This run uses the IHP SG13G2 PDK with a modified .lib file. The gates' delay, capacitance and power values were changed, so the results differ from those of the original IHP SG13G2. The other PDK files (.lef, .gds, wire RC) are unchanged.

<file path="src/rtl/adc_pkg.sv">
// Shared definitions for the ADC block averager.
// Holds ADC word-format constants, the output-register state type and the
// rounding-bias helper. Imported by the interface, top and output register.
package adc_pkg;

  localparam int ADC_DATA_W  = 24;
  localparam logic [ADC_DATA_W-1:0] ADC_FS_POS = 24'h7FFFFF;
  localparam logic [ADC_DATA_W-1:0] ADC_FS_NEG = 24'h800000;
  localparam int ADC_RAW_MSB = 31;

  typedef enum logic {
    OUT_EMPTY,
    OUT_FULL
  } out_state_t;

  // Half an LSB of the shifted result; zero in pass-through mode.
  function automatic int avg_bias(input int log2_avg);
    return (log2_avg == 0) ? 0 : (1 << (log2_avg - 1));
  endfunction

endpackage

</file>
<file path="src/rtl/adc_block_averager_if.sv">
// Result stream of the ADC block averager (valid/ready).
//   avg_data  : signed block average
//   avg_valid : result pending
//   avg_ready : consumer accepts when avg_valid && avg_ready
//   blk_min / blk_max : block min/max, present only with ADC_AVG_MINMAX_EN
// master = averager side, slave = consumer side.
interface adc_block_averager_if #(
  parameter int DATA_W = adc_pkg::ADC_DATA_W
) ();

  logic signed [DATA_W-1:0] avg_data;
  logic                     avg_valid;
  logic                     avg_ready;

`ifdef ADC_AVG_MINMAX_EN
  logic signed [DATA_W-1:0] blk_min;
  logic signed [DATA_W-1:0] blk_max;

  modport master (output avg_data, output avg_valid, output blk_min,
                  output blk_max, input avg_ready);
  modport slave  (input avg_data, input avg_valid, input blk_min,
                  input blk_max, output avg_ready);
`else
  modport master (output avg_data, output avg_valid, input avg_ready);
  modport slave  (input avg_data, input avg_valid, output avg_ready);
`endif

endinterface

</file>
<file path="src/rtl/adc_avg_outreg.sv">
// Output register of the ADC block averager: holds the latest block result,
// runs the valid/ready handshake and detects results lost to overrun.
// Optional macro ADC_AVG_MINMAX_EN adds the min/max result registers.
// Ports:
//   system_clock, reset_n : clock, synchronous active-low reset
//   load                  : a block completed this cycle
//   load_data             : rounded average of that block
//   load_min / load_max   : block min/max (ADC_AVG_MINMAX_EN only)
//   flag_clear            : clears overrun_flag (a same-cycle overrun wins)
//   overrun_flag          : sticky, a completed block replaced an unread one
//   avg                   : result stream (master side)
//
// state     | meaning
// ----------+----------------------------------------------
// OUT_EMPTY | no result pending, avg_valid = 0
// OUT_FULL  | result pending in avg_data, avg_valid = 1
module adc_avg_outreg
  import adc_pkg::*;
#(
  parameter int DATA_W = ADC_DATA_W
) (
  input  logic                     system_clock,
  input  logic                     reset_n,
  input  logic                     load,
  input  logic signed [DATA_W-1:0] load_data,
`ifdef ADC_AVG_MINMAX_EN
  input  logic signed [DATA_W-1:0] load_min,
  input  logic signed [DATA_W-1:0] load_max,
`endif
  input  logic                     flag_clear,
  output logic                     overrun_flag,
  adc_block_averager_if.master     avg
);

  out_state_t state;

  always_ff @(posedge system_clock) begin
    if (!reset_n) begin
      state         <= OUT_EMPTY;
      avg.avg_valid <= 1'b0;
      avg.avg_data  <= '0;
      overrun_flag  <= 1'b0;
`ifdef ADC_AVG_MINMAX_EN
      avg.blk_min   <= '0;
      avg.blk_max   <= '0;
`endif
    end else begin
      // Clear first so a same-cycle overrun below takes priority.
      if (flag_clear) overrun_flag <= 1'b0;

      if (load) begin
        avg.avg_data <= load_data;
`ifdef ADC_AVG_MINMAX_EN
        avg.blk_min  <= load_min;
        avg.blk_max  <= load_max;
`endif
      end

      case (state)
        OUT_EMPTY: begin
          if (load) begin
            state         <= OUT_FULL;
            avg.avg_valid <= 1'b1;
          end
        end
        OUT_FULL: begin
          if (load) begin
            // A handshake on the same edge consumes the old result, so
            // only an unread result counts as lost.
            if (!avg.avg_ready) overrun_flag <= 1'b1;
          end else if (avg.avg_ready) begin
            state         <= OUT_EMPTY;
            avg.avg_valid <= 1'b0;
          end
        end
        default: begin
          state         <= OUT_EMPTY;
          avg.avg_valid <= 1'b0;
        end
      endcase
    end
  end

endmodule

</file>
<file path="src/rtl/adc_block_averager.sv">
// ADC block averager: takes the channel-0 raw word from the SPI master,
// extracts the signed conversion result, sums 2^LOG2_AVG samples and emits
// the rounded (half-up) block average on a valid/ready stream.
// Optional macro ADC_AVG_MINMAX_EN adds blk_min/blk_max on the stream.
// Ports:
//   system_clock, reset_n : clock, synchronous active-low reset
//   enable                : 1 = accumulate, 0 = keep the block cleared
//   raw_valid, raw_data   : one-cycle sample strobe and raw SPI word
//   flag_clear            : clears clip_flag and overrun_flag
//   clip_flag             : sticky, a full-scale sample was accepted
//   overrun_flag          : sticky, an unread result was overwritten
//   sample_count          : samples in the current block
//   avg                   : result stream (master side)
module adc_block_averager
  import adc_pkg::*;
#(
  parameter int LOG2_AVG = 4,
  parameter int DATA_W   = ADC_DATA_W
) (
  input  logic                system_clock,
  input  logic                reset_n,
  input  logic                enable,
  input  logic                raw_valid,
  input  logic [31:0]         raw_data,
  input  logic                flag_clear,
  output logic                clip_flag,
  output logic                overrun_flag,
  output logic [LOG2_AVG:0]   sample_count,
  adc_block_averager_if.master avg
);

  localparam int ACC_W = DATA_W + LOG2_AVG;
  localparam int CNT_W = LOG2_AVG + 1;
  localparam logic [CNT_W-1:0] LAST_IDX = CNT_W'((1 << LOG2_AVG) - 1);
  localparam logic signed [ACC_W-1:0] BIAS = ACC_W'(avg_bias(LOG2_AVG));
  // Full-scale codes scaled to the result width (top bits of the 24-bit codes).
  localparam logic [DATA_W-1:0] FS_POS = ADC_FS_POS[ADC_DATA_W-1 -: DATA_W];
  localparam logic [DATA_W-1:0] FS_NEG = ADC_FS_NEG[ADC_DATA_W-1 -: DATA_W];

  logic signed [DATA_W-1:0] sample;
  logic signed [ACC_W-1:0]  acc;
  logic signed [ACC_W-1:0]  acc_sum;
  logic signed [DATA_W-1:0] avg_next;
  logic [CNT_W-1:0]         count;
  logic                     accept;
  logic                     complete;
  logic                     clip_hit;
  logic                     unused_raw_lsbs;

  assign sample          = raw_data[ADC_RAW_MSB -: DATA_W];
  assign unused_raw_lsbs = ^raw_data[ADC_RAW_MSB-DATA_W:0];

  assign accept   = raw_valid && enable;
  assign complete = accept && (count == LAST_IDX);
  assign clip_hit = accept && ((sample == FS_POS) || (sample == FS_NEG));

  // The completing sample is folded in combinationally so the result is
  // registered on the same edge that clears the accumulator. The sum of
  // 2^LOG2_AVG in-range samples plus the bias cannot leave ACC_W bits, and
  // the shifted value always fits DATA_W.
  assign acc_sum  = acc + ACC_W'(sample);
  assign avg_next = DATA_W'((acc_sum + BIAS) >>> LOG2_AVG);

  always_ff @(posedge system_clock) begin
    if (!reset_n) begin
      acc       <= '0;
      count     <= '0;
      clip_flag <= 1'b0;
    end else begin
      if (!enable) begin
        acc   <= '0;
        count <= '0;
      end else if (accept) begin
        if (complete) begin
          acc   <= '0;
          count <= '0;
        end else begin
          acc   <= acc_sum;
          count <= count + CNT_W'(1);
        end
      end

      if (clip_hit)        clip_flag <= 1'b1;
      else if (flag_clear) clip_flag <= 1'b0;
    end
  end

  assign sample_count = count;

`ifdef ADC_AVG_MINMAX_EN
  logic signed [DATA_W-1:0] run_min;
  logic signed [DATA_W-1:0] run_max;
  logic signed [DATA_W-1:0] min_next;
  logic signed [DATA_W-1:0] max_next;

  // The first sample of a block reinitialises both trackers.
  assign min_next = ((count == '0) || (sample < run_min)) ? sample : run_min;
  assign max_next = ((count == '0) || (sample > run_max)) ? sample : run_max;

  always_ff @(posedge system_clock) begin
    if (!reset_n) begin
      run_min <= '0;
      run_max <= '0;
    end else if (accept) begin
      run_min <= min_next;
      run_max <= max_next;
    end
  end
`endif

  adc_avg_outreg #(
    .DATA_W (DATA_W)
  ) u_outreg (
    .system_clock (system_clock),
    .reset_n      (reset_n),
    .load         (complete),
    .load_data    (avg_next),
`ifdef ADC_AVG_MINMAX_EN
    .load_min     (min_next),
    .load_max     (max_next),
`endif
    .flag_clear   (flag_clear),
    .overrun_flag (overrun_flag),
    .avg          (avg)
  );

endmodule
</file>
<file path="src/flat_wrapper.sv">
// flat-port wrapper written by rule: the top's interface ports become plain ports
module adc_block_averager_flat import adc_pkg::*;
#(
  parameter int LOG2_AVG = 4,
  parameter int DATA_W   = ADC_DATA_W
)
  (system_clock, reset_n, enable, raw_valid, raw_data, flag_clear, clip_flag, overrun_flag, sample_count, avg_avg_data, avg_avg_valid, avg_avg_ready);
  adc_block_averager_if #(.DATA_W(DATA_W)) avg_i ();
  input  logic system_clock;
  input  logic reset_n;
  input  logic enable;
  input  logic raw_valid;
  input  logic [31:0] raw_data;
  input  logic flag_clear;
  output logic clip_flag;
  output logic overrun_flag;
  output logic [LOG2_AVG:0] sample_count;
  output wire logic [$bits(avg_i.avg_data)-1:0] avg_avg_data;
  output wire logic [$bits(avg_i.avg_valid)-1:0] avg_avg_valid;
  input wire logic [$bits(avg_i.avg_ready)-1:0] avg_avg_ready;
  assign avg_avg_data = avg_i.avg_data;
  assign avg_avg_valid = avg_i.avg_valid;
  assign avg_i.avg_ready = avg_avg_ready;
  adc_block_averager #(.LOG2_AVG(LOG2_AVG), .DATA_W(DATA_W)) u_core (.system_clock(system_clock), .reset_n(reset_n), .enable(enable), .raw_valid(raw_valid), .raw_data(raw_data), .flag_clear(flag_clear), .clip_flag(clip_flag), .overrun_flag(overrun_flag), .sample_count(sample_count), .avg(avg_i));
endmodule
</file>
<file path="config.mk">
export PLATFORM = ihp-sg13g2
export DESIGN_NAME = adc_block_averager_flat
export DESIGN_NICKNAME = d
export VERILOG_FILES = /design/src/rtl/adc_pkg.sv /design/src/rtl/adc_block_averager_if.sv /design/src/rtl/adc_avg_outreg.sv /design/src/rtl/adc_block_averager.sv /design/src/flat_wrapper.sv
export SDC_FILE = /design/constraint.sdc
export NUM_CORES = 1
export LEC_CHECK = 0
export BUFFER_PORTS_ARGS = -buffer_cell sg13g2_buf_2
export CORE_MARGIN = 24
export CORE_UTILIZATION = 57
export DETAILED_ROUTE_END_ITERATION = 12
export GPL_ROUTABILITY_DRIVEN = 1
export LIB_FILES = /design/modified/sg13g2_stdcell_typ_1p20V_25C.lib
export PLACE_DENSITY = 0.76
export REMOVE_ABC_BUFFERS = 1
export SLEW_MARGIN = 5
export SYNTH_ARGS = -nofsm -noshare
export SYNTH_HDL_FRONTEND = slang
export SYNTH_SLANG_ARGS = --single-unit
</file>
<file path="constraint.sdc">
create_clock -name system_clock -period 6.25 [get_ports system_clock]
set_input_delay 0.9375 -clock system_clock [delete_from_list [all_inputs] [get_ports system_clock]]
set_output_delay 0.9375 -clock system_clock [all_outputs]
set_load 0.05 [all_outputs]
</file>
<file path="ihp-sg13g2_excerpts/config.mk">
# Some lines of ihp-sg13g2/config.mk
# A value set with ?= is a default, which the design's own settings replace.
export DONT_USE_CELLS += \
sg13g2_lgcp_1 \
sg13g2_sighold \
sg13g2_slgcp_1 \
sg13g2_dfrbp_2
export IO_PLACER_V ?= Metal2
export IO_PLACER_H ?= Metal3
export CORE_MARGIN ?= 17.5
export PLACE_DENSITY ?= 0.65
export MIN_ROUTING_LAYER    ?= Metal2
export MAX_ROUTING_LAYER    ?= Metal5
</file>
<file path="ihp-sg13g2_excerpts/tech.lef">
# Some lines of ihp-sg13g2/lef/sg13g2_tech.lef
LAYER Metal1
  TYPE ROUTING ;
  DIRECTION HORIZONTAL ;
  PITCH 0.42 ;
  WIDTH 0.16 ;
END Metal1
LAYER Metal2
  TYPE ROUTING ;
  DIRECTION VERTICAL ;
  PITCH 0.48 ;
  WIDTH 0.20 ;
END Metal2
LAYER Metal3
  TYPE ROUTING ;
  DIRECTION HORIZONTAL ;
  PITCH 0.42 ;
  WIDTH 0.20 ;
END Metal3
LAYER Metal4
  TYPE ROUTING ;
  DIRECTION VERTICAL ;
  PITCH 0.48 ;
  WIDTH 0.20 ;
END Metal4
LAYER Metal5
  TYPE ROUTING ;
  DIRECTION HORIZONTAL ;
  PITCH 0.42 ;
  WIDTH 0.20 ;
END Metal5
# Some lines of ihp-sg13g2/lef/sg13g2_stdcell.lef
SITE CoreSite
  CLASS CORE ;
  SIZE 0.48 BY 3.78 ;
END CoreSite
</file>
<file path="ihp-sg13g2_excerpts/setRC.tcl">
# Some lines of ihp-sg13g2/setRC.tcl
# kohm/um and pF/um, for estimates until the routed wires are extracted.
set_layer_rc -layer Metal2 -resistance 2.53519E-03 -capacitance 1.69121E-04
set_layer_rc -layer Metal3 -resistance 1.54329E-03 -capacitance 1.82832E-04
set_layer_rc -layer Metal4 -resistance 6.31424E-04 -capacitance 1.66454E-04
set_layer_rc -layer Metal5 -resistance 6.84051E-04 -capacitance 8.57431E-05
set_wire_rc -signal -resistance 2.07259E-03 -capacitance 1.73072E-04
set_wire_rc -clock -resistance 2.48603E-03 -capacitance 1.44812E-04
</file>
<file path="ihp-sg13g2_excerpts/modified/cells.lib">
/* modified .lib (not the original values) */
/* An excerpt, not the whole library; the values are the modified ones that the flow read. Cells:
   for some kinds of gate, the type with the most total area after synthesis of the first run. It
   also covers part of the worst setup path after layout of the first run. Delay tables are given
   for some arcs of that path, cut to the rows and columns near its slews and loads. Where several
   tables fit an arc's edges, the slowest sets its delay; tables that set no delay on this path are
   left out. Further tables are examples, with their first few index points only. Other cells,
   attributes and tables are omitted. */
/* /design/modified/sg13g2_stdcell_typ_1p20V_25C.lib (modified) */
library (sg13g2_stdcell_typ_1p20V_25C) {
  delay_model : table_lookup;
  capacitive_load_unit (1,pf);
  leakage_power_unit : "1pW";
  time_unit : "1ns";
  voltage_unit : "1V";
  nom_voltage : 1.2;
  power_lut_template (POWER_7x7ds1) {
    variable_1 : input_transition_time;
    variable_2 : total_output_net_capacitance;
  }
  lu_table_template (TIMING_DELAY_7x7ds1) {
    variable_1 : input_net_transition;
    variable_2 : total_output_net_capacitance;
  }
  power_lut_template (passive_POWER_7x1ds1) {
    variable_1 : input_transition_time;
  }
  cell (sg13g2_a21oi_1) {
    area : 9.072;
    cell_leakage_power : 219.796;
    pin (Y) {
      direction : "output";
      function : "!((A1*A2)+B1)";
    }
    pin (A1) {
      direction : "input";
      capacitance : 0.00322489;
    }
    pin (A2) {
      direction : "input";
      capacitance : 0.00326295;
    }
    pin (B1) {
      direction : "input";
      capacitance : 0.00307977;
    }
  }
  cell (sg13g2_a221oi_1) {
    area : 14.5152;
    pin (Y) {
      direction : "output";
      function : "!((A1*A2)+(B1*B2)+C1)";
      timing () {
        related_pin : "A1";
        timing_sense : negative_unate;
        timing_type : combinational;
        when : "(A2 * B1 * !B2 * !C1)";
        cell_rise (TIMING_DELAY_7x7ds1) {
          index_1 ("0.3294, 0.6408");
          index_2 ("0.001, 0.0234, 0.039");
          values ( \
            "0.276419, 0.606948, 0.818399", \
            "0.331226, 0.711504, 0.936094" \
          );
        }
      }
    }
    pin (A1) {
      direction : "input";
      capacitance : 0.00317421;
    }
    pin (A2) {
      direction : "input";
      capacitance : 0.00321264;
    }
    pin (B1) {
      direction : "input";
      capacitance : 0.00312925;
    }
    pin (B2) {
      direction : "input";
      capacitance : 0.00323203;
    }
    pin (C1) {
      direction : "input";
      capacitance : 0.00305581;
    }
  }
  cell (sg13g2_and2_1) {
    area : 9.072;
    cell_leakage_power : 185.774;
    pin (X) {
      direction : "output";
      function : "(A*B)";
      timing () {
        related_pin : "A";
        timing_sense : positive_unate;
        timing_type : combinational;
        cell_rise (TIMING_DELAY_7x7ds1) {
          index_1 ("0.0186, 0.0966, 0.174");
          index_2 ("0.001, 0.0234");
          values ( \
            "0.0755791, 0.153993", \
            "0.112275, 0.191799", \
            "0.136357, 0.216822" \
          );
        }
      }
    }
    pin (A) {
      direction : "input";
      capacitance : 0.0029748;
    }
    pin (B) {
      direction : "input";
      capacitance : 0.00296726;
    }
  }
  cell (sg13g2_buf_1) {
    area : 7.2576;
    cell_leakage_power : 120.246;
    pin (X) {
      direction : "output";
      function : "A";
    }
    pin (A) {
      direction : "input";
      capacitance : 0.00215022;
    }
  }
  cell (sg13g2_buf_2) {
    area : 9.072;
    pin (X) {
      direction : "output";
      function : "A";
      timing () {
        related_pin : "A";
        timing_sense : positive_unate;
        timing_type : combinational;
        cell_rise (TIMING_DELAY_7x7ds1) {
          index_1 ("0.0186, 0.0966, 0.174");
          index_2 ("0.001, 0.0468, 0.078");
          values ( \
            "0.0863452, 0.194351, 0.261749", \
            "0.144003, 0.253673, 0.320998", \
            "0.181309, 0.293261, 0.360688" \
          );
        }
      }
    }
    pin (A) {
      direction : "input";
      capacitance : 0.0024883;
    }
  }
  cell (sg13g2_dfrbpq_1) {
    area : 48.9888;
    cell_leakage_power : 1031.24;
    pin (Q) {
      direction : "output";
      function : "IQ";
      timing () {
        related_pin : "CLK";
        timing_sense : non_unate;
        timing_type : rising_edge;
        cell_rise (TIMING_DELAY_7x7ds1) {
          index_1 ("0.0186, 0.0966");
          index_2 ("0.001, 0.0234");
          values ( \
            "0.207895, 0.294669", \
            "0.257864, 0.345404" \
          );
        }
      }
    }
    pin (CLK) {
      direction : "input";
      capacitance : 0.00379446;
      internal_power () {
        rise_power (passive_POWER_7x1ds1) {
          index_1 ("0.0186, 0.0966, 0.174");
          values ( \
            "0.0127038, 0.0122596, 0.0122899" \
          );
        }
      }
    }
    pin (D) {
      direction : "input";
      capacitance : 0.00194488;
    }
    pin (RESET_B) {
      direction : "input";
      capacitance : 0.00696872;
    }
    ff (IQ,IQN) {
      clear : "RESET_B'";
      clocked_on : "CLK";
      next_state : "D";
    }
  }
  cell (sg13g2_inv_1) {
    area : 5.4432;
    cell_leakage_power : 143.647;
    pin (Y) {
      direction : "output";
      function : "!(A)";
      timing () {
        related_pin : "A";
        timing_sense : negative_unate;
        timing_type : combinational;
        cell_rise (TIMING_DELAY_7x7ds1) {
          index_1 ("0.0186, 0.0966, 0.174");
          index_2 ("0.001, 0.0234, 0.039");
          values ( \
            "0.01748, 0.0721624, 0.108916", \
            "0.0338584, 0.108272, 0.146491", \
            "0.0420404, 0.136876, 0.179551" \
          );
        }
      }
    }
    pin (A) {
      direction : "input";
      capacitance : 0.00275275;
    }
  }
  cell (sg13g2_mux2_1) {
    area : 18.144;
    cell_leakage_power : 369.509;
    pin (X) {
      direction : "output";
      function : "(!S*A0)+(S*A1)";
      timing () {
        related_pin : "A0";
        timing_sense : positive_unate;
        timing_type : combinational;
        cell_rise (TIMING_DELAY_7x7ds1) {
          index_1 ("0.0186, 0.0966");
          index_2 ("0.001, 0.0234");
          values ( \
            "0.109645, 0.207655", \
            "0.158932, 0.257404" \
          );
        }
      }
    }
    pin (A0) {
      direction : "input";
      capacitance : 0.00269713;
    }
    pin (A1) {
      direction : "input";
      capacitance : 0.00279807;
    }
    pin (S) {
      direction : "input";
      capacitance : 0.0048988;
    }
  }
  cell (sg13g2_nand2_1) {
    area : 7.2576;
    cell_leakage_power : 174.678;
    pin (Y) {
      direction : "output";
      function : "!(A*B)";
    }
    pin (A) {
      direction : "input";
      capacitance : 0.00389601;
    }
    pin (B) {
      direction : "input";
      capacitance : 0.00402046;
    }
  }
  cell (sg13g2_nand4_1) {
    area : 10.8864;
    pin (Y) {
      direction : "output";
      function : "!(A*B*C*D)";
      timing () {
        related_pin : "D";
        timing_sense : negative_unate;
        timing_type : combinational;
        cell_fall (TIMING_DELAY_7x7ds1) {
          index_1 ("0.0186, 0.0966, 0.174, 0.3294");
          index_2 ("0.001, 0.0234, 0.039");
          values ( \
            "0.120287, 0.378291, 0.555987", \
            "0.157751, 0.420478, 0.598698", \
            "0.183425, 0.454482, 0.633482", \
            "0.22111, 0.513322, 0.696822" \
          );
        }
      }
    }
    pin (A) {
      direction : "input";
      capacitance : 0.00387589;
    }
    pin (B) {
      direction : "input";
      capacitance : 0.00406396;
    }
    pin (C) {
      direction : "input";
      capacitance : 0.00408924;
    }
    pin (D) {
      direction : "input";
      capacitance : 0.00404911;
    }
  }
  cell (sg13g2_nor2_1) {
    area : 7.2576;
    cell_leakage_power : 102.825;
    pin (Y) {
      direction : "output";
      function : "!(A+B)";
      internal_power () {
        related_pin : "B";
        rise_power (POWER_7x7ds1) {
          index_1 ("0.0186, 0.0966");
          index_2 ("0.001, 0.0234, 0.039");
          values ( \
            "0.00397201, 0.00471493, 0.00471939", \
            "0.00382367, 0.00426453, 0.00432769" \
          );
        }
      }
    }
    pin (A) {
      direction : "input";
      capacitance : 0.00383126;
    }
    pin (B) {
      direction : "input";
      capacitance : 0.00367802;
    }
  }
  cell (sg13g2_nor4_1) {
    area : 10.8864;
    pin (Y) {
      direction : "output";
      function : "!(A+B+C+D)";
      timing () {
        related_pin : "A";
        timing_sense : negative_unate;
        timing_type : combinational;
        cell_rise (TIMING_DELAY_7x7ds1) {
          index_1 ("0.0966, 0.174, 0.3294");
          index_2 ("0.001, 0.0234, 0.039");
          values ( \
            "0.121398, 0.351459, 0.509554", \
            "0.13589, 0.368065, 0.526473", \
            "0.155677, 0.397456, 0.556369" \
          );
        }
      }
    }
    pin (A) {
      direction : "input";
      capacitance : 0.0037633;
    }
    pin (B) {
      direction : "input";
      capacitance : 0.00378378;
    }
    pin (C) {
      direction : "input";
      capacitance : 0.00374514;
    }
    pin (D) {
      direction : "input";
      capacitance : 0.00356906;
    }
  }
  cell (sg13g2_o21ai_1) {
    area : 9.072;
    cell_leakage_power : 132.972;
    pin (Y) {
      direction : "output";
      function : "!((A1+A2)*B1)";
      timing () {
        related_pin : "A2";
        timing_sense : negative_unate;
        timing_type : combinational;
        cell_fall (TIMING_DELAY_7x7ds1) {
          index_1 ("0.3294, 0.6408");
          index_2 ("0.0234, 0.039, 0.0648");
          values ( \
            "0.283282, 0.371787, 0.505325", \
            "0.36474, 0.473389, 0.627079" \
          );
        }
      }
    }
    pin (A1) {
      direction : "input";
      capacitance : 0.00418072;
    }
    pin (A2) {
      direction : "input";
      capacitance : 0.00414234;
    }
    pin (B1) {
      direction : "input";
      capacitance : 0.00397994;
    }
  }
  cell (sg13g2_or2_1) {
    area : 9.072;
    cell_leakage_power : 213.705;
    pin (X) {
      direction : "output";
      function : "(A+B)";
    }
    pin (A) {
      direction : "input";
      capacitance : 0.00234531;
    }
    pin (B) {
      direction : "input";
      capacitance : 0.00218226;
    }
  }
  cell (sg13g2_or3_1) {
    area : 12.7008;
    pin (X) {
      direction : "output";
      function : "(A+B+C)";
      timing () {
        related_pin : "C";
        timing_sense : positive_unate;
        timing_type : combinational;
        cell_fall (TIMING_DELAY_7x7ds1) {
          index_1 ("0.0966, 0.174");
          index_2 ("0.001, 0.0234, 0.039");
          values ( \
            "0.19924, 0.305513, 0.359241", \
            "0.231755, 0.339871, 0.394264" \
          );
        }
      }
    }
    pin (A) {
      direction : "input";
      capacitance : 0.00246452;
    }
    pin (B) {
      direction : "input";
      capacitance : 0.00240125;
    }
    pin (C) {
      direction : "input";
      capacitance : 0.00228293;
    }
  }
  cell (sg13g2_tiehi) {
    area : 7.2576;
    cell_leakage_power : 99.293;
    pin (L_HI) {
      direction : "output";
      function : "1";
    }
  }
  cell (sg13g2_xnor2_1) {
    area : 14.5152;
    cell_leakage_power : 379.796;
    pin (Y) {
      direction : "output";
      function : "!(A^B)";
      timing () {
        related_pin : "B";
        timing_sense : non_unate;
        timing_type : combinational;
        cell_rise (TIMING_DELAY_7x7ds1) {
          index_1 ("0.0966, 0.174");
          index_2 ("0.001, 0.0234, 0.039");
          values ( \
            "0.086755, 0.248656, 0.352516", \
            "0.107165, 0.288072, 0.393046" \
          );
        }
      }
      internal_power () {
        related_pin : "B";
        rise_power (POWER_7x7ds1) {
          index_1 ("0.0186, 0.0966");
          index_2 ("0.001, 0.0234, 0.039");
          values ( \
            "0.0103411, 0.0102981, 0.0100635", \
            "0.00990271, 0.0101077, 0.0100579" \
          );
        }
      }
    }
    pin (A) {
      direction : "input";
      capacitance : 0.00820781;
    }
    pin (B) {
      direction : "input";
      capacitance : 0.00742893;
    }
  }
}
</file>
(results with the modified .lib)
# Use of the excerpt's cells after synthesis of the first run
[synth_cells_by_type]
columns = ["lib_cell", "count", "area_um2"]
rows = [
  ["dfrbpq_1", 61, 2988.3],
  ["nor2_1", 98, 711.2],
  ["xnor2_1", 36, 522.5],
  ["nand2_1", 69, 500.8],
  ["o21ai_1", 49, 444.5],
  ["buf_1", 55, 399.2],
  ["a21oi_1", 40, 362.9],
  ["nand4_1", 23, 250.4],
  ["nor4_1", 22, 239.5],
  ["a221oi_1", 13, 188.7],
  ["and2_1", 18, 163.3],
  ["inv_1", 28, 152.4],
  ["mux2_1", 6, 108.9],
  ["or2_1", 10, 90.7],
  ["buf_2", 8, 72.6],
  ["or3_1", 2, 25.4],
  ["tiehi", 1, 7.3],
  ["types not in the excerpt (17)", 159, 1855.0],
  ["all cells", 698, 9083.6],
]

# Worst setup path after layout of the first run, arc by arc
# With extracted wires. A load is pins plus wire; the timer also models wire resistance, so a delay can differ from the table's value at that load.
[layout_path_start]
kind = "input to register"
input_arrival_ns = 0.9375
[layout_path_arcs]
columns = ["lib_cell", "pins", "edges", "input_wire_delay_ns", "input_transition_ns", "fanout", "load_pF", "arc_delay_ns"]
rows = [
  ["buf_2", "A to X", "rise to rise", 0.0001, 0.0001, 6, 0.0402, 0.1644],
  ["a22oi_1", "A2 to Y", "rise to fall", 0.0004, 0.1387, 4, 0.0186, 0.2640],
  ["o21ai_1", "A1 to Y", "fall to rise", 0.0001, 0.2106, 7, 0.0354, 0.4398],
  ["a21oi_2", "A1 to Y", "rise to fall", 0.0004, 0.4349, 3, 0.0178, 0.2758],
  ["a221oi_1", "B2 to Y", "fall to rise", 0.0003, 0.1975, 5, 0.0283, 0.6267],
  ["o21ai_1", "A2 to Y", "rise to fall", 0.0007, 0.6153, 8, 0.0464, 0.5078],
  ["a221oi_1", "A1 to Y", "fall to rise", 0.0010, 0.3964, 1, 0.0061, 0.3656],
  ["nand4_1", "D to Y", "rise to fall", 0.0001, 0.2343, 1, 0.0040, 0.2351],
  ["buf_1", "A to X", "fall to fall", 0.0000, 0.1344, 5, 0.0322, 0.2652],
  ["nor4_1", "A to Y", "fall to rise", 0.0004, 0.1634, 1, 0.0056, 0.1817],
  ["nand4_1", "D to Y", "rise to fall", 0.0001, 0.1438, 2, 0.0239, 0.4467],
  ["buf_1", "A to X", "fall to fall", 0.0003, 0.4197, 5, 0.0298, 0.3405],
  ["or3_1", "C to X", "fall to fall", 0.0006, 0.1574, 2, 0.0138, 0.2864],
  ["xnor2_1", "B to Y", "fall to rise", 0.0002, 0.0975, 1, 0.0048, 0.1143],
  ["nor2_1", "B to Y", "rise to fall", 0.0000, 0.1121, 1, 0.0043, 0.0493],
  ["nor3_1", "C to Y", "fall to rise", 0.0000, 0.0523, 1, 0.0042, 0.0813],
]
[layout_capture]
arrival_ns = 5.5868
required_time_ns = 6.6145
path_slack_ns = 1.0277

(results with the modified .lib)
==> metrics.md, run 1 <==
| Metric | Value |
|---|---|
| Status | complete, but fails checks |
| Failing checks | max-fanout violations |
| Maximum clock rate | 191 MHz |
| Hold Path Stages | 2 |
| Max-fanout violation count | 1 |
| FF+latch count, synth | 61 |
| Period utilization | 83.6% |
| Avg WL per Cell | 23.5 um |
| Remaining DRCs | 0 |
| Gr ovfl total | 0 |
| H-tree level count | 4 |
| Share of cells above drive strength 1 | 10.7% |
| Startpoint types | input port |
| Clk sinks | 61 |
| Final setup violation count | 0 |
| Syn-to-layout area delta | 12.2% |
| Top FF cell, synth | dfrbpq_1 |
| Port Buffers | 61 |
| Slew Limit Headroom | 74.0% |
| Die X | 174 um |
| Complex-gate fraction of the synthesized area | 16.8% |
| Mapped Area | 9080 um2 |
| Largest family of logic cells by synthesized area | simple AND/OR/NAND/NOR gates |
| Cts hold-fix bufs | 0 |
| Reg area | 2990 um2 |
| Top cells by area, synth | dfrbpq_1, nor2_1, xnor2_1 |
| Max Slew Vio Count | 0 |
| HP Start | u_core.u_outreg.avg.avg_data[15] |
| Post-DP HPWL | 15,300 um |
| Nets | 842 |
| Sequential area share after synthesis | 32.9% |
| Fin util | 66.8% |
| Lkg Pwr | 605 nW |
| Post-synth top area cell | dfrbpq_1 |
| Tapcells | 0 |
| DIE HEIGHT | 174 um |
| Vias in the first global route | 4,978 |
| Area of the core | 15,300 um2 |
| Initial antenna violation count | 0 |
| XOR/XNOR share of the synthesized area | 10.9% |
| Multi-input logic area | 5370 um2 |
| Count of different cell masters after synthesis | 34 |
| Unrepaired setup endpoints after global routing | false |
| Critical Path RT | 6610 ps |
| Setup bufs post-CTS | 0 |
| Via count | 5,107 |
| All-Layer GR Usage | 8.59% |
| Num CTS Buffers | 17 |
| Global-route wire length before repair | 31,300 um |
| Max Cap Violations | 0 |
| Layout Skew | 9.20 ps |
| Worst min-delay path class | reg2reg |
| Commonest non-fill, non-tap cells in the layout | nor2_1, nand2_1, buf_2, dfrbpq_1, tiehi |
| Clock Path Buffers | 2 |
| CP arrival | 5590 ps |
| Detailed Route WL | 18,900 um |
| FF-to-FF Start | u_core.acc[1] |
| Cells after Synth | 698 |
| Clock Pin Slew Worst Setup and Hold Paths | 60 ps |
| Simple-gate area share of the yosys netlist | 30.3% |
| Total die area | 30,400 um2 |
| N_diodes | 0 |
| Largest net degree at the start of global routing | 17 |
| Most common cell after layout, fill and taps aside | nor2_1 |
| Fillers | 803 |
| Average size of a mapped cell | 13.0 um2 |
| I/O pin cnt | 70 |
| CTS tree | done |
| Placer Congestion | 0.509 |
| FP Rows | 32 |
| Crit path kind | in2reg |
| Slew @ Worst Pin | 652 ps |
| CTS resizes | 0 |
| Clock Latency Late Sink | 540 ps |
| Initial core utilization | 59.5% |
| Final hold vios | 0 |
| Crit. Startpoint | raw_data[9] |
| FF-to-FF path depth | 15 |
| Area share of the largest cell type after synthesis | 32.9% |
| Root buffer cell | buf_4 |
| Yosys warns | 1 |
| Vias per cell | 6.34 |
| Final min period | 5220 ps |
| Initial DRT Pass Iterations | 5 |
| Power Density | 115 nW/um2 |
| Final ANT Viol Nets | 0 |
| CP max FO | 8 |
| Detailed Route Iter0 Violations | 494 |
| CP endpoint kind | flip-flop |
| Max VDD drop | 1.71 mV |
| Sum Neg Setup Slack | 0 ps |
| Mux contribution to synthesized area | 1.20% |
worst max-delay path: stages:
cell and delay, ps:
buf_2 160, a22oi_1 260, o21ai_1 440, a21oi_2 280
a221oi_1 630, o21ai_1 510, a221oi_1 370, nand4_1 240
buf_1 270, nor4_1 180, nand4_1 450, buf_1 340
or3_1 290, xnor2_1 110, nor2_1 50, nor3_1 80
routing by layer:
layer	track usage [%]	up-vias	wire length, um
Metal4	0	2	822
Metal3	13.3	189	8350
Metal5	0	-	5
Metal2	22.1	2320	9750
Metal1	-	2596	-
state kept, by name (all words and copies together) (netlist names):
name                           flops
u_core.clip_flag                   1
u_core.u_outreg.overrun_flag       1
u_core.u_outreg.avg.avg_data      24
u_core.sample_count                5
u_core.u_outreg.avg.avg_valid      1
u_core.acc                        28
u_core.u_outreg.state              1
logic make-up after synthesis:
group,after synthesis
AO/OA/AOI/OAI,148
XOR/XNOR,68
multiplexers,6
other,1
AND/OR/NAND/NOR,318
flip-flops,61
buffers and inverters,96
through the flow:
stage	hold slack, ps	std cells	power [mW]	worst slack, ps	instance area (um2)
2_1_floorplan	421	690	0.718	1390	8960
3_3_place_gp	364	785	0.755	702	9760
5_1_grt	415	805	1.20	672	10200
6_report	388	805	1.17	1030	10200
3_5_place_dp	372	785	0.758	506	9760
4_1_cts	394	805	1.17	1100	10200
cells in the mapped netlist (all sizes together), types with 23 or more instances:
cell type / number
a21oi: 41
o21ai: 49
buf: 68
nand2: 71
nor2: 98
xnor2: 36
nor3: 30
inv: 28
nand4: 23
a22oi: 30
nor4: 23
dfrbpq: 61
xor2: 32
layout make-up:
type	count	share of cell area, %
clock buffer	20	4.27
inverter	28	1.50
multi-input combinational	540	52.7
sequential	61	29.3
tie	61	4.34
timing repair buffer	95	7.85
worst paths after layout:
path	slack (ps)	end
setup reg to reg	1290	u_core.u_outreg.avg.avg_data[19]
hold reg to reg	390	u_core.u_outreg.avg.avg_data[15]
setup / recovery	1030	u_core.u_outreg.avg.avg_data[19]
hold / removal	390	u_core.u_outreg.avg.avg_data[15]
where the power goes:
group | switching (mW) | internal, mW
sequential | 0.00469 | 0.609
clock | 0.134 | 0.283
combinational | 0.0805 | 0.0554
(Power assumes the default switching activity.)
==> run 2, diff against run 1 <==
--- a/config.mk
+++ b/config.mk
@@ -5,13 +5,14 @@
 export SDC_FILE = /design/constraint.sdc
 export NUM_CORES = 1
 export LEC_CHECK = 0
+export ABC_AREA = 1
 export BUFFER_PORTS_ARGS = -buffer_cell sg13g2_buf_2
 export CORE_MARGIN = 24
 export CORE_UTILIZATION = 57
 export DETAILED_ROUTE_END_ITERATION = 12
 export GPL_ROUTABILITY_DRIVEN = 1
 export LIB_FILES = /design/modified/sg13g2_stdcell_typ_1p20V_25C.lib
-export PLACE_DENSITY = 0.76
+export PLACE_DENSITY = 0.77
 export REMOVE_ABC_BUFFERS = 1
 export SLEW_MARGIN = 5
 export SYNTH_ARGS = -nofsm -noshare
==> constraint.sdc (replaced) <==
create_clock -name system_clock -period 5.3 [get_ports system_clock]
set_input_delay 0.795 -clock system_clock [delete_from_list [all_inputs] [get_ports system_clock]]
set_output_delay 0.795 -clock system_clock [all_outputs]
set_load 0.05 [all_outputs]
(results with the modified .lib)
==> run 2 against run 1 <==
- final cell count unchanged
- synthesized area is 14% lower
- clock skew decreased by 1.6 ps
- highest routed layer is now Metal4
- non-clock buffer count fell by 10
- the run still ends with max-fanout violations unresolved
- final area decreased by 8.8%
==> metrics.md, run 2 <==
| Metric | Value |
|---|---|
| CP bufs+invs | 12 (was 3) |
| Initial core utilization | 59.0% (was 59.5%) |
| Area of the core | 13,200 um2 (was 15,300 um2) |
| Crit path kind | in2reg (unchanged) |
| Share of cells above drive strength 1 | 14.8% (was 10.7%) |
| CP arrival | 3720 ps (was 5590 ps) |
| Commonest non-fill, non-tap cells in the layout | nor2_1, inv_1, buf_2, dfrbpq_1, tiehi (was nor2_1, nand2_1, buf_2, dfrbpq_1, tiehi) |
| Final hold vios | 0 (unchanged) |
| Critical Path RT | 5690 ps (was 6610 ps) |
| H-tree level count | 4 (unchanged) |
| CP max FO | 4 (was 8) |
| Most frequent CP cell | inv_2 |
| Clk sinks | 61 (unchanged) |
| Clock Pin Slew Worst Setup and Hold Paths | 60 ps (about the same) |
| Post-synth top area cell | dfrbpq_1 (unchanged) |
| All-Layer GR Usage | 8.01% (was 8.59%) |
| Sequential area share after synthesis | 38.3% (was 32.9%) |
| CTS resizes | 0 (unchanged) |
| Most common cell after layout, fill and taps aside | nor2_1 (unchanged) |
| Failing checks | max-fanout violations (unchanged) |
| Area share of the largest cell type after synthesis | 38.3% (was 32.9%) |
| Final ANT Viol Nets | 0 (unchanged) |
| Max FFs per register | 28 (unchanged) |
| Total die area | 27,200 um2 (was 30,400 um2) |
| Vias in the first global route | 4,257 (was 4,978) |
| Power Density | 144 nW/um2 (was 115 nW/um2) |
| Top cells by area, synth | dfrbpq_1, nor2_1, inv_1 (was dfrbpq_1, nor2_1, xnor2_1) |
| Max Cap Violations | 0 (unchanged) |
| Count of different cell masters after synthesis | 25 (was 34) |
| Sum Neg Setup Slack | 0 ps (unchanged) |
| Via count | 4,317 (was 5,107) |
| Slew Limit Headroom | 86.5% (was 74.0%) |
| Clock Latency Late Sink | 540 ps (about the same) |
| FP Rows | 30 (was 32) |
| Worst min-delay path class | reg2reg (unchanged) |
| Global-route wire length before repair | 25,000 um (was 31,300 um) |
| Crit-path slowest cell | xor2_1 (was a221oi_1) |
| Tapcells | 0 (unchanged) |
| Clock Path Buffers | 2 (unchanged) |
| CTS tree | done (unchanged) |
| Initial antenna violation count | 0 (unchanged) |
| Layout Skew | 7.61 ps (was 9.20 ps) |
| Lkg Pwr | 458 nW (was 605 nW) |
| N_diodes | 0 (unchanged) |
| Period utilization | 62.8% |
| Nets | 842 (unchanged) |
| Post-DP HPWL | 12,800 um (was 15,300 um) |
| Max Slew Vio Count | 0 (unchanged) |
| Synth top cells by count | nor2_1, inv_1, dfrbpq_1 (was nor2_1, nand2_1, dfrbpq_1) |
| Status | complete, but fails checks (unchanged) |
| I/O pin cnt | 70 (unchanged) |
| Root buffer cell | buf_4 (unchanged) |
| Startpoint types | input port (unchanged) |
| Detailed Route Iter0 Violations | 307 (was 494) |
| Detailed Route WL | 15,300 um (was 18,900 um) |
| Die X | 165 um (was 174 um) |
| Remaining DRCs | 0 (unchanged) |
| Tot Pwr | 1.34 mW (was 1.17 mW) |
| Average size of a mapped cell | 11.9 um2 (was 13.0 um2) |
| Max VDD drop | 2.43 mV (was 1.71 mV) |
| Top Family by Delay on Critical Path | simple AND/OR/NAND/NOR gates (was compound AO/OA/AOI/OAI gates) |
| Max-fanout violation count | 1 (unchanged) |
| Maximum clock rate | 300 MHz |
| Worst stage delay on the critical path | 210 ps (was 630 ps) |
| Yosys warns | 1 (unchanged) |
| Setup bufs post-CTS | 0 (unchanged) |
| Syn-to-layout area delta | 19.1% (was 12.2%) |
| Vias per cell | 5.36 (was 6.34) |
| Port Buffers | 61 (unchanged) |
| Cts hold-fix bufs | 0 (unchanged) |
| Top FF cell, synth | dfrbpq_1 (unchanged) |
| Most instantiated library cell after synthesis | nor2_1 (unchanged) |
| Mapped Area | 7810 um2 (was 9080 um2) |
| DIE HEIGHT | 165 um (was 174 um) |
| Initial DRT Pass Iterations | 4 (was 5) |
| Largest net degree at the start of global routing | 17 (unchanged) |
| Avg WL per Cell | 19.0 um (was 23.5 um) |
| Top reg by flops | u_core.acc (unchanged) |
| FF+latch count, synth | 61 (unchanged) |
| Final min period | 3330 ps |
| Placer Congestion | 0.491 (was 0.509) |
| Slew @ Worst Pin | 338 ps (was 652 ps) |
| Unrepaired setup endpoints after global routing | false (unchanged) |
| CP endpoint kind | flip-flop (unchanged) |
| Gr ovfl total | 0 (unchanged) |
| Cells after Synth | 655 (was 698) |
| Final setup violation count | 0 (unchanged) |
| Num CTS Buffers | 17 (unchanged) |
-- run 2: changes by cell type in the layout (fill, tap and decap cells not counted), moves of 13 or more --
| cell | delta |
|---|---|
| nor2_1 | +119 |
| inv_1 | +71 |
| nand2_1 | -50 |
| o21ai_1 | -45 |
| nor2b_1 | +28 |
| xnor2_1 | -28 |
| xor2_1 | -28 |
| nor3_1 | +26 |
| nand3_1 | -16 |
| nand4_1 | -16 |
| a21o_1 | -15 |
| nor4_1 | -15 |
| a221oi_1 | -13 |
-- run 2: area by class of cell --
class	instances	area, um2
repair buffers	85	728
clock buffers	20	435
multi-input cells	468	4080
inverters	110	619
fillers	716	3930
tie cells	61	443
flip-flops and latches	61	2990
-- run 2: routing by layer --
metal	wire length, um	up-vias	global-route usage, %	part of all wire [%]
Metal5	0	-	0	0
Metal4	532	0	0	3.5
Metal3	6440	110	12.0	42
Metal2	8320	1845	21.2	54
Metal1	-	2362	-	-
-- run 2: stage by stage --
stage / setup WS, ps / hold WS (ps) / util, % / area, um2 / std cells
floorplan: 1990 / 390 / - / 8130 / 700
global placement: 1570 / 347 / 67.0 / 8860 / 785
detailed placement: 1420 / 353 / 67.0 / 8860 / 785
CTS: 1970 / 374 / 70.3 / 9300 / 805
global route: 1700 / 400 / 70.3 / 9300 / 805
finish: 1970 / 369 / 70.3 / 9300 / 805
-- run 2: worst register-to-register path, delay by kind of cell, from the launching register on --
family	cells	stage delay (ps)
xor+xnor	1	220
buf+inv	11	510
flops	1	300
simple gates	21	2070
-- run 2: power by group --
group | total, mW | internal [mW] | switching [mW]
Clock | 0.483 | 0.333 | 0.149
Combinational | 0.135 | 0.0585 | 0.0764
Sequential | 0.721 | 0.718 | 0.00289
Total | 1.34 | 1.11 | 0.229
-- run 2: worst paths after layout --
path | start | endpoint | slack (ps) | depth (start not counted)
hold / removal | u_core.sample_count[4] | u_core.sample_count[4] | 370 | 1
setup reg to reg | u_core.acc[2] | u_core.u_outreg.avg.avg_data[23] | 2050 | 33
setup / recovery | raw_data[10] | u_core.u_outreg.avg.avg_data[23] | 1970 | 34
hold reg to reg | u_core.sample_count[4] | u_core.sample_count[4] | 370 | 1
-- run 2: cell families (layout without fill, tap and decap cells) --
family / Yosys count / after routing / share of synthesized area (%)
simple gates: 381 / 381 / 40.7
buf+inv: 125 / 215 / 9.34
compound gates: 75 / 75 / 9.35
flops: 61 / 61 / 38.3
xor+xnor: 12 / 12 / 2.23
other cells: 1 / 61 / 0.0930
==> run 3, diff against run 2 <==
--- a/config.mk
+++ b/config.mk
@@ -8,11 +8,11 @@
 export ABC_AREA = 1
 export BUFFER_PORTS_ARGS = -buffer_cell sg13g2_buf_2
 export CORE_MARGIN = 24
-export CORE_UTILIZATION = 57
+export CORE_UTILIZATION = 53
 export DETAILED_ROUTE_END_ITERATION = 12
 export GPL_ROUTABILITY_DRIVEN = 1
 export LIB_FILES = /design/modified/sg13g2_stdcell_typ_1p20V_25C.lib
-export PLACE_DENSITY = 0.77
+export PLACE_DENSITY = 0.76
 export REMOVE_ABC_BUFFERS = 1
 export SLEW_MARGIN = 5
 export SYNTH_ARGS = -nofsm -noshare
==> constraint.sdc (replaced) <==
create_clock -name system_clock -period 2.7 [get_ports system_clock]
set_input_delay 0.405 -clock system_clock [delete_from_list [all_inputs] [get_ports system_clock]]
set_output_delay 0.405 -clock system_clock [all_outputs]
set_load 0.05 [all_outputs]
(results with the modified .lib)
==> run 3 against run 2 <==
- the flow finishes with violations (max-fanout violations, negative setup slack)
- die area grew 5.3%
- flip-flop and latch count is the same
- non-clock buffer count grew 93
- sequential share of layout area shrank 3.3 points
- critical path type is now reg2reg
==> metrics.md, run 3 (synthesis gave the netlist of run 2 again) <==
| Metric | Value |
|---|---|
| Final ANT Viol Nets | 0 (unchanged) |
| DIE HEIGHT | 169 um (was 165 um) |
| Clock Pin Slew Worst Setup and Hold Paths | 60 ps (about the same) |
| Initial core utilization | 55.1% (was 59.0%) |
| Fillers | 724 (was 716) |
| Critical Path RT | 3100 ps (was 5690 ps) |
| Num CTS Buffers | 17 (unchanged) |
| Layout Skew | 9.51 ps (was 7.61 ps) |
| Initial antenna violation count | 0 (unchanged) |
| Non-filler instance count after layout | 898 (was 805) |
| Worst min-delay path class | in2reg (was reg2reg) |
| Period utilization | 107% |
| RR Endpoint | u_core.u_outreg.avg.avg_data[23] (unchanged) |
| Gr ovfl total | 0 (unchanged) |
| Placer Congestion | 0.515 (was 0.491) |
| Share of cells above drive strength 1 | 23.5% (was 14.8%) |
| Worst stage delay on the critical path | 290 ps (was 210 ps) |
| Crit path kind | reg2reg (was in2reg) |
| Most common cell after layout, fill and taps aside | nor2_1 (unchanged) |
| Lkg Pwr | 461 nW (was 458 nW) |
| Commonest non-fill, non-tap cells in the layout | nor2_1, buf_1, inv_1, buf_2, tiehi (was nor2_1, inv_1, buf_2, dfrbpq_1, tiehi) |
| FF-to-FF Start | u_core.acc[1] (was u_core.acc[2]) |
| Port Buffers | 61 (unchanged) |
| Unrepaired setup endpoints after global routing | true (was false) |
| Reg area | 2990 um2 (about the same) |
| Initial DRT Pass Iterations | 4 (unchanged) |
| FF-to-FF path depth | 35 (was 33) |
| Placed Cells | 860 (was 785) |
| Slew Limit Headroom | 86.6% (was 86.5%) |
| All-Layer GR Usage | 8.20% (was 8.01%) |
| Top reg by flops | u_core.acc (unchanged) |
| Detailed Route Iter0 Violations | 327 (was 307) |
| WHS | 180 ps (was 369 ps) |
| CP arrival | 3300 ps (was 3720 ps) |
| Maximum clock rate | 345 MHz |
| Root buffer cell | buf_4 (unchanged) |
| Tapcells | 0 (unchanged) |
| Most frequent CP cell | nor3_2 (was inv_2) |
| FP Rows | 31 (was 30) |
| Max VDD drop | 14.3 mV (was 2.43 mV) |
| Multi-input logic area | 4420 um2 (was 4080 um2) |
| Wire length on Metal3 | 6940 um (was 6440 um) |
| Worst setup margin | -200 ps (was 1970 ps) |
| DRT Metal2 WL | 9740 um (was 8320 um) |
| Wire length on Metal4 | 715 um (was 532 um) |
| Detailed Route WL | 17,400 um (was 15,300 um) |
| Vias in the first global route | 4,678 (was 4,257) |
| Max FFs per register | 28 (unchanged) |
| Crit-path slowest cell | dfrbpq_2 (was xor2_1) |
| N_diodes | 0 (unchanged) |
| Top Layer Used | Metal4 (unchanged) |
| Max-fanout violation count | 1 (unchanged) |
| Max Slew Vio Count | 0 (unchanged) |
| Avg WL per Cell | 19.4 um (was 19.0 um) |
| Power Density | 260 nW/um2 (was 144 nW/um2) |
| Startpoint types | flip-flop (was input port) |
| Failing checks | max-fanout violations, negative setup slack (was max-fanout violations) |
| CTS tree | done (unchanged) |
| Via count | 4,736 (was 4,317) |
| HP Start | avg_avg_ready (was u_core.sample_count[4]) |
| Max Cap Violations | 0 (unchanged) |
| CP max FO | 4 (unchanged) |
| Final hold vios | 0 (unchanged) |
| Area of the core | 14,200 um2 (was 13,200 um2) |
| Largest net degree at the start of global routing | 17 (unchanged) |
| Total die area | 28,700 um2 (was 27,200 um2) |
| Hold Path End | u_core.u_outreg.state (was u_core.sample_count[4]) |
| Syn-to-layout area delta | 32.8% (was 19.1%) |
| Vias per cell | 5.27 (was 5.36) |
| Die X | 169 um (was 165 um) |
| Clk sinks | 61 (unchanged) |
| Post-DP HPWL | 13,700 um (was 12,800 um) |
| Final setup violation count | 9 (was 0) |
| Slew @ Worst Pin | 335 ps (was 338 ps) |
| Hold Path Stages | 4 (was 1) |
| Clock Path Buffers | 2 (unchanged) |
| Worst reg-to-reg setup slack | -200 ps (was 2050 ps) |
| Status | complete, but fails checks (unchanged) |
| Global-route wire length before repair | 27,400 um (was 25,000 um) |
| I/O pin cnt | 70 (unchanged) |
| H-tree level count | 4 (unchanged) |
| Final min period | 2900 ps |
| Cts hold-fix bufs | 0 (unchanged) |
| Nets | 935 (was 842) |
| Clock Latency Late Sink | 540 ps (about the same) |
| Remaining DRCs | 0 (unchanged) |
| CP endpoint kind | flip-flop (unchanged) |
run 3: area by class of cell:
class	instances	share of cell area [%]
multi-input cells	468	42.6
flip-flops and latches	61	28.9
repair buffers	178	14.0
inverters	110	6.09
tie cells	61	4.27
clock buffers	20	4.20
run 3: layer usage:
layer | up-vias | global-route usage, %
Metal2 | 2055 | 21.4
Metal1 | 2542 | -
Metal4 | 0 | 0.0157
Metal3 | 139 | 12.4
Metal5 | - | 0
run 3: worst max-delay path: cells and delay by family, from the launching register on:
| family | cells | cell delay, ps |
|---|---|---|
| simple gates | 26 | 1970 |
| flops | 1 | 290 |
| buf+inv | 9 | 490 |
run 3: what timing repair did:
action                                  4_1_cts  5_1_grt
pin swaps                                    10       39
endpoints found under the setup margin       16       26
setup buffers                                20        8
resized for setup                            22       69
gates cloned                                  0        0
run 3: worst max-delay path by stage:
stage | startpoint | to | depth (start not counted)
floorplan | raw_data[9] | u_core.u_outreg.avg.avg_data[23] | 38
detailed placement | raw_data[9] | u_core.u_outreg.avg.avg_data[22] | 35
global route | u_core.acc[1] | u_core.u_outreg.avg.avg_data[23] | 35
CTS | u_core.acc[1] | u_core.u_outreg.avg.avg_data[22] | 40
global placement | raw_data[9] | u_core.u_outreg.avg.avg_data[23] | 39
finish | u_core.acc[1] | u_core.u_outreg.avg.avg_data[23] | 35
run 3: power breakdown:
group          switching [mW]  internal [mW]
logic                   0.172          0.150
clock network           0.305          0.654
registers             0.00568           1.41
run 3: per-stage QoR:
step	util (%)	instance area (um2)	setup slack [ps]	power (mW)	TNS, ps
CTS	71.2	10100	-123	2.68	-556
floorplan	-	8130	-218	1.63	-1040
detailed placement	66.5	9420	-519	1.73	-7260
global placement	66.5	9420	-327	1.72	-4010
global route	73.2	10400	-432	2.78	-4730
finish	73.2	10400	-200	2.70	-1090
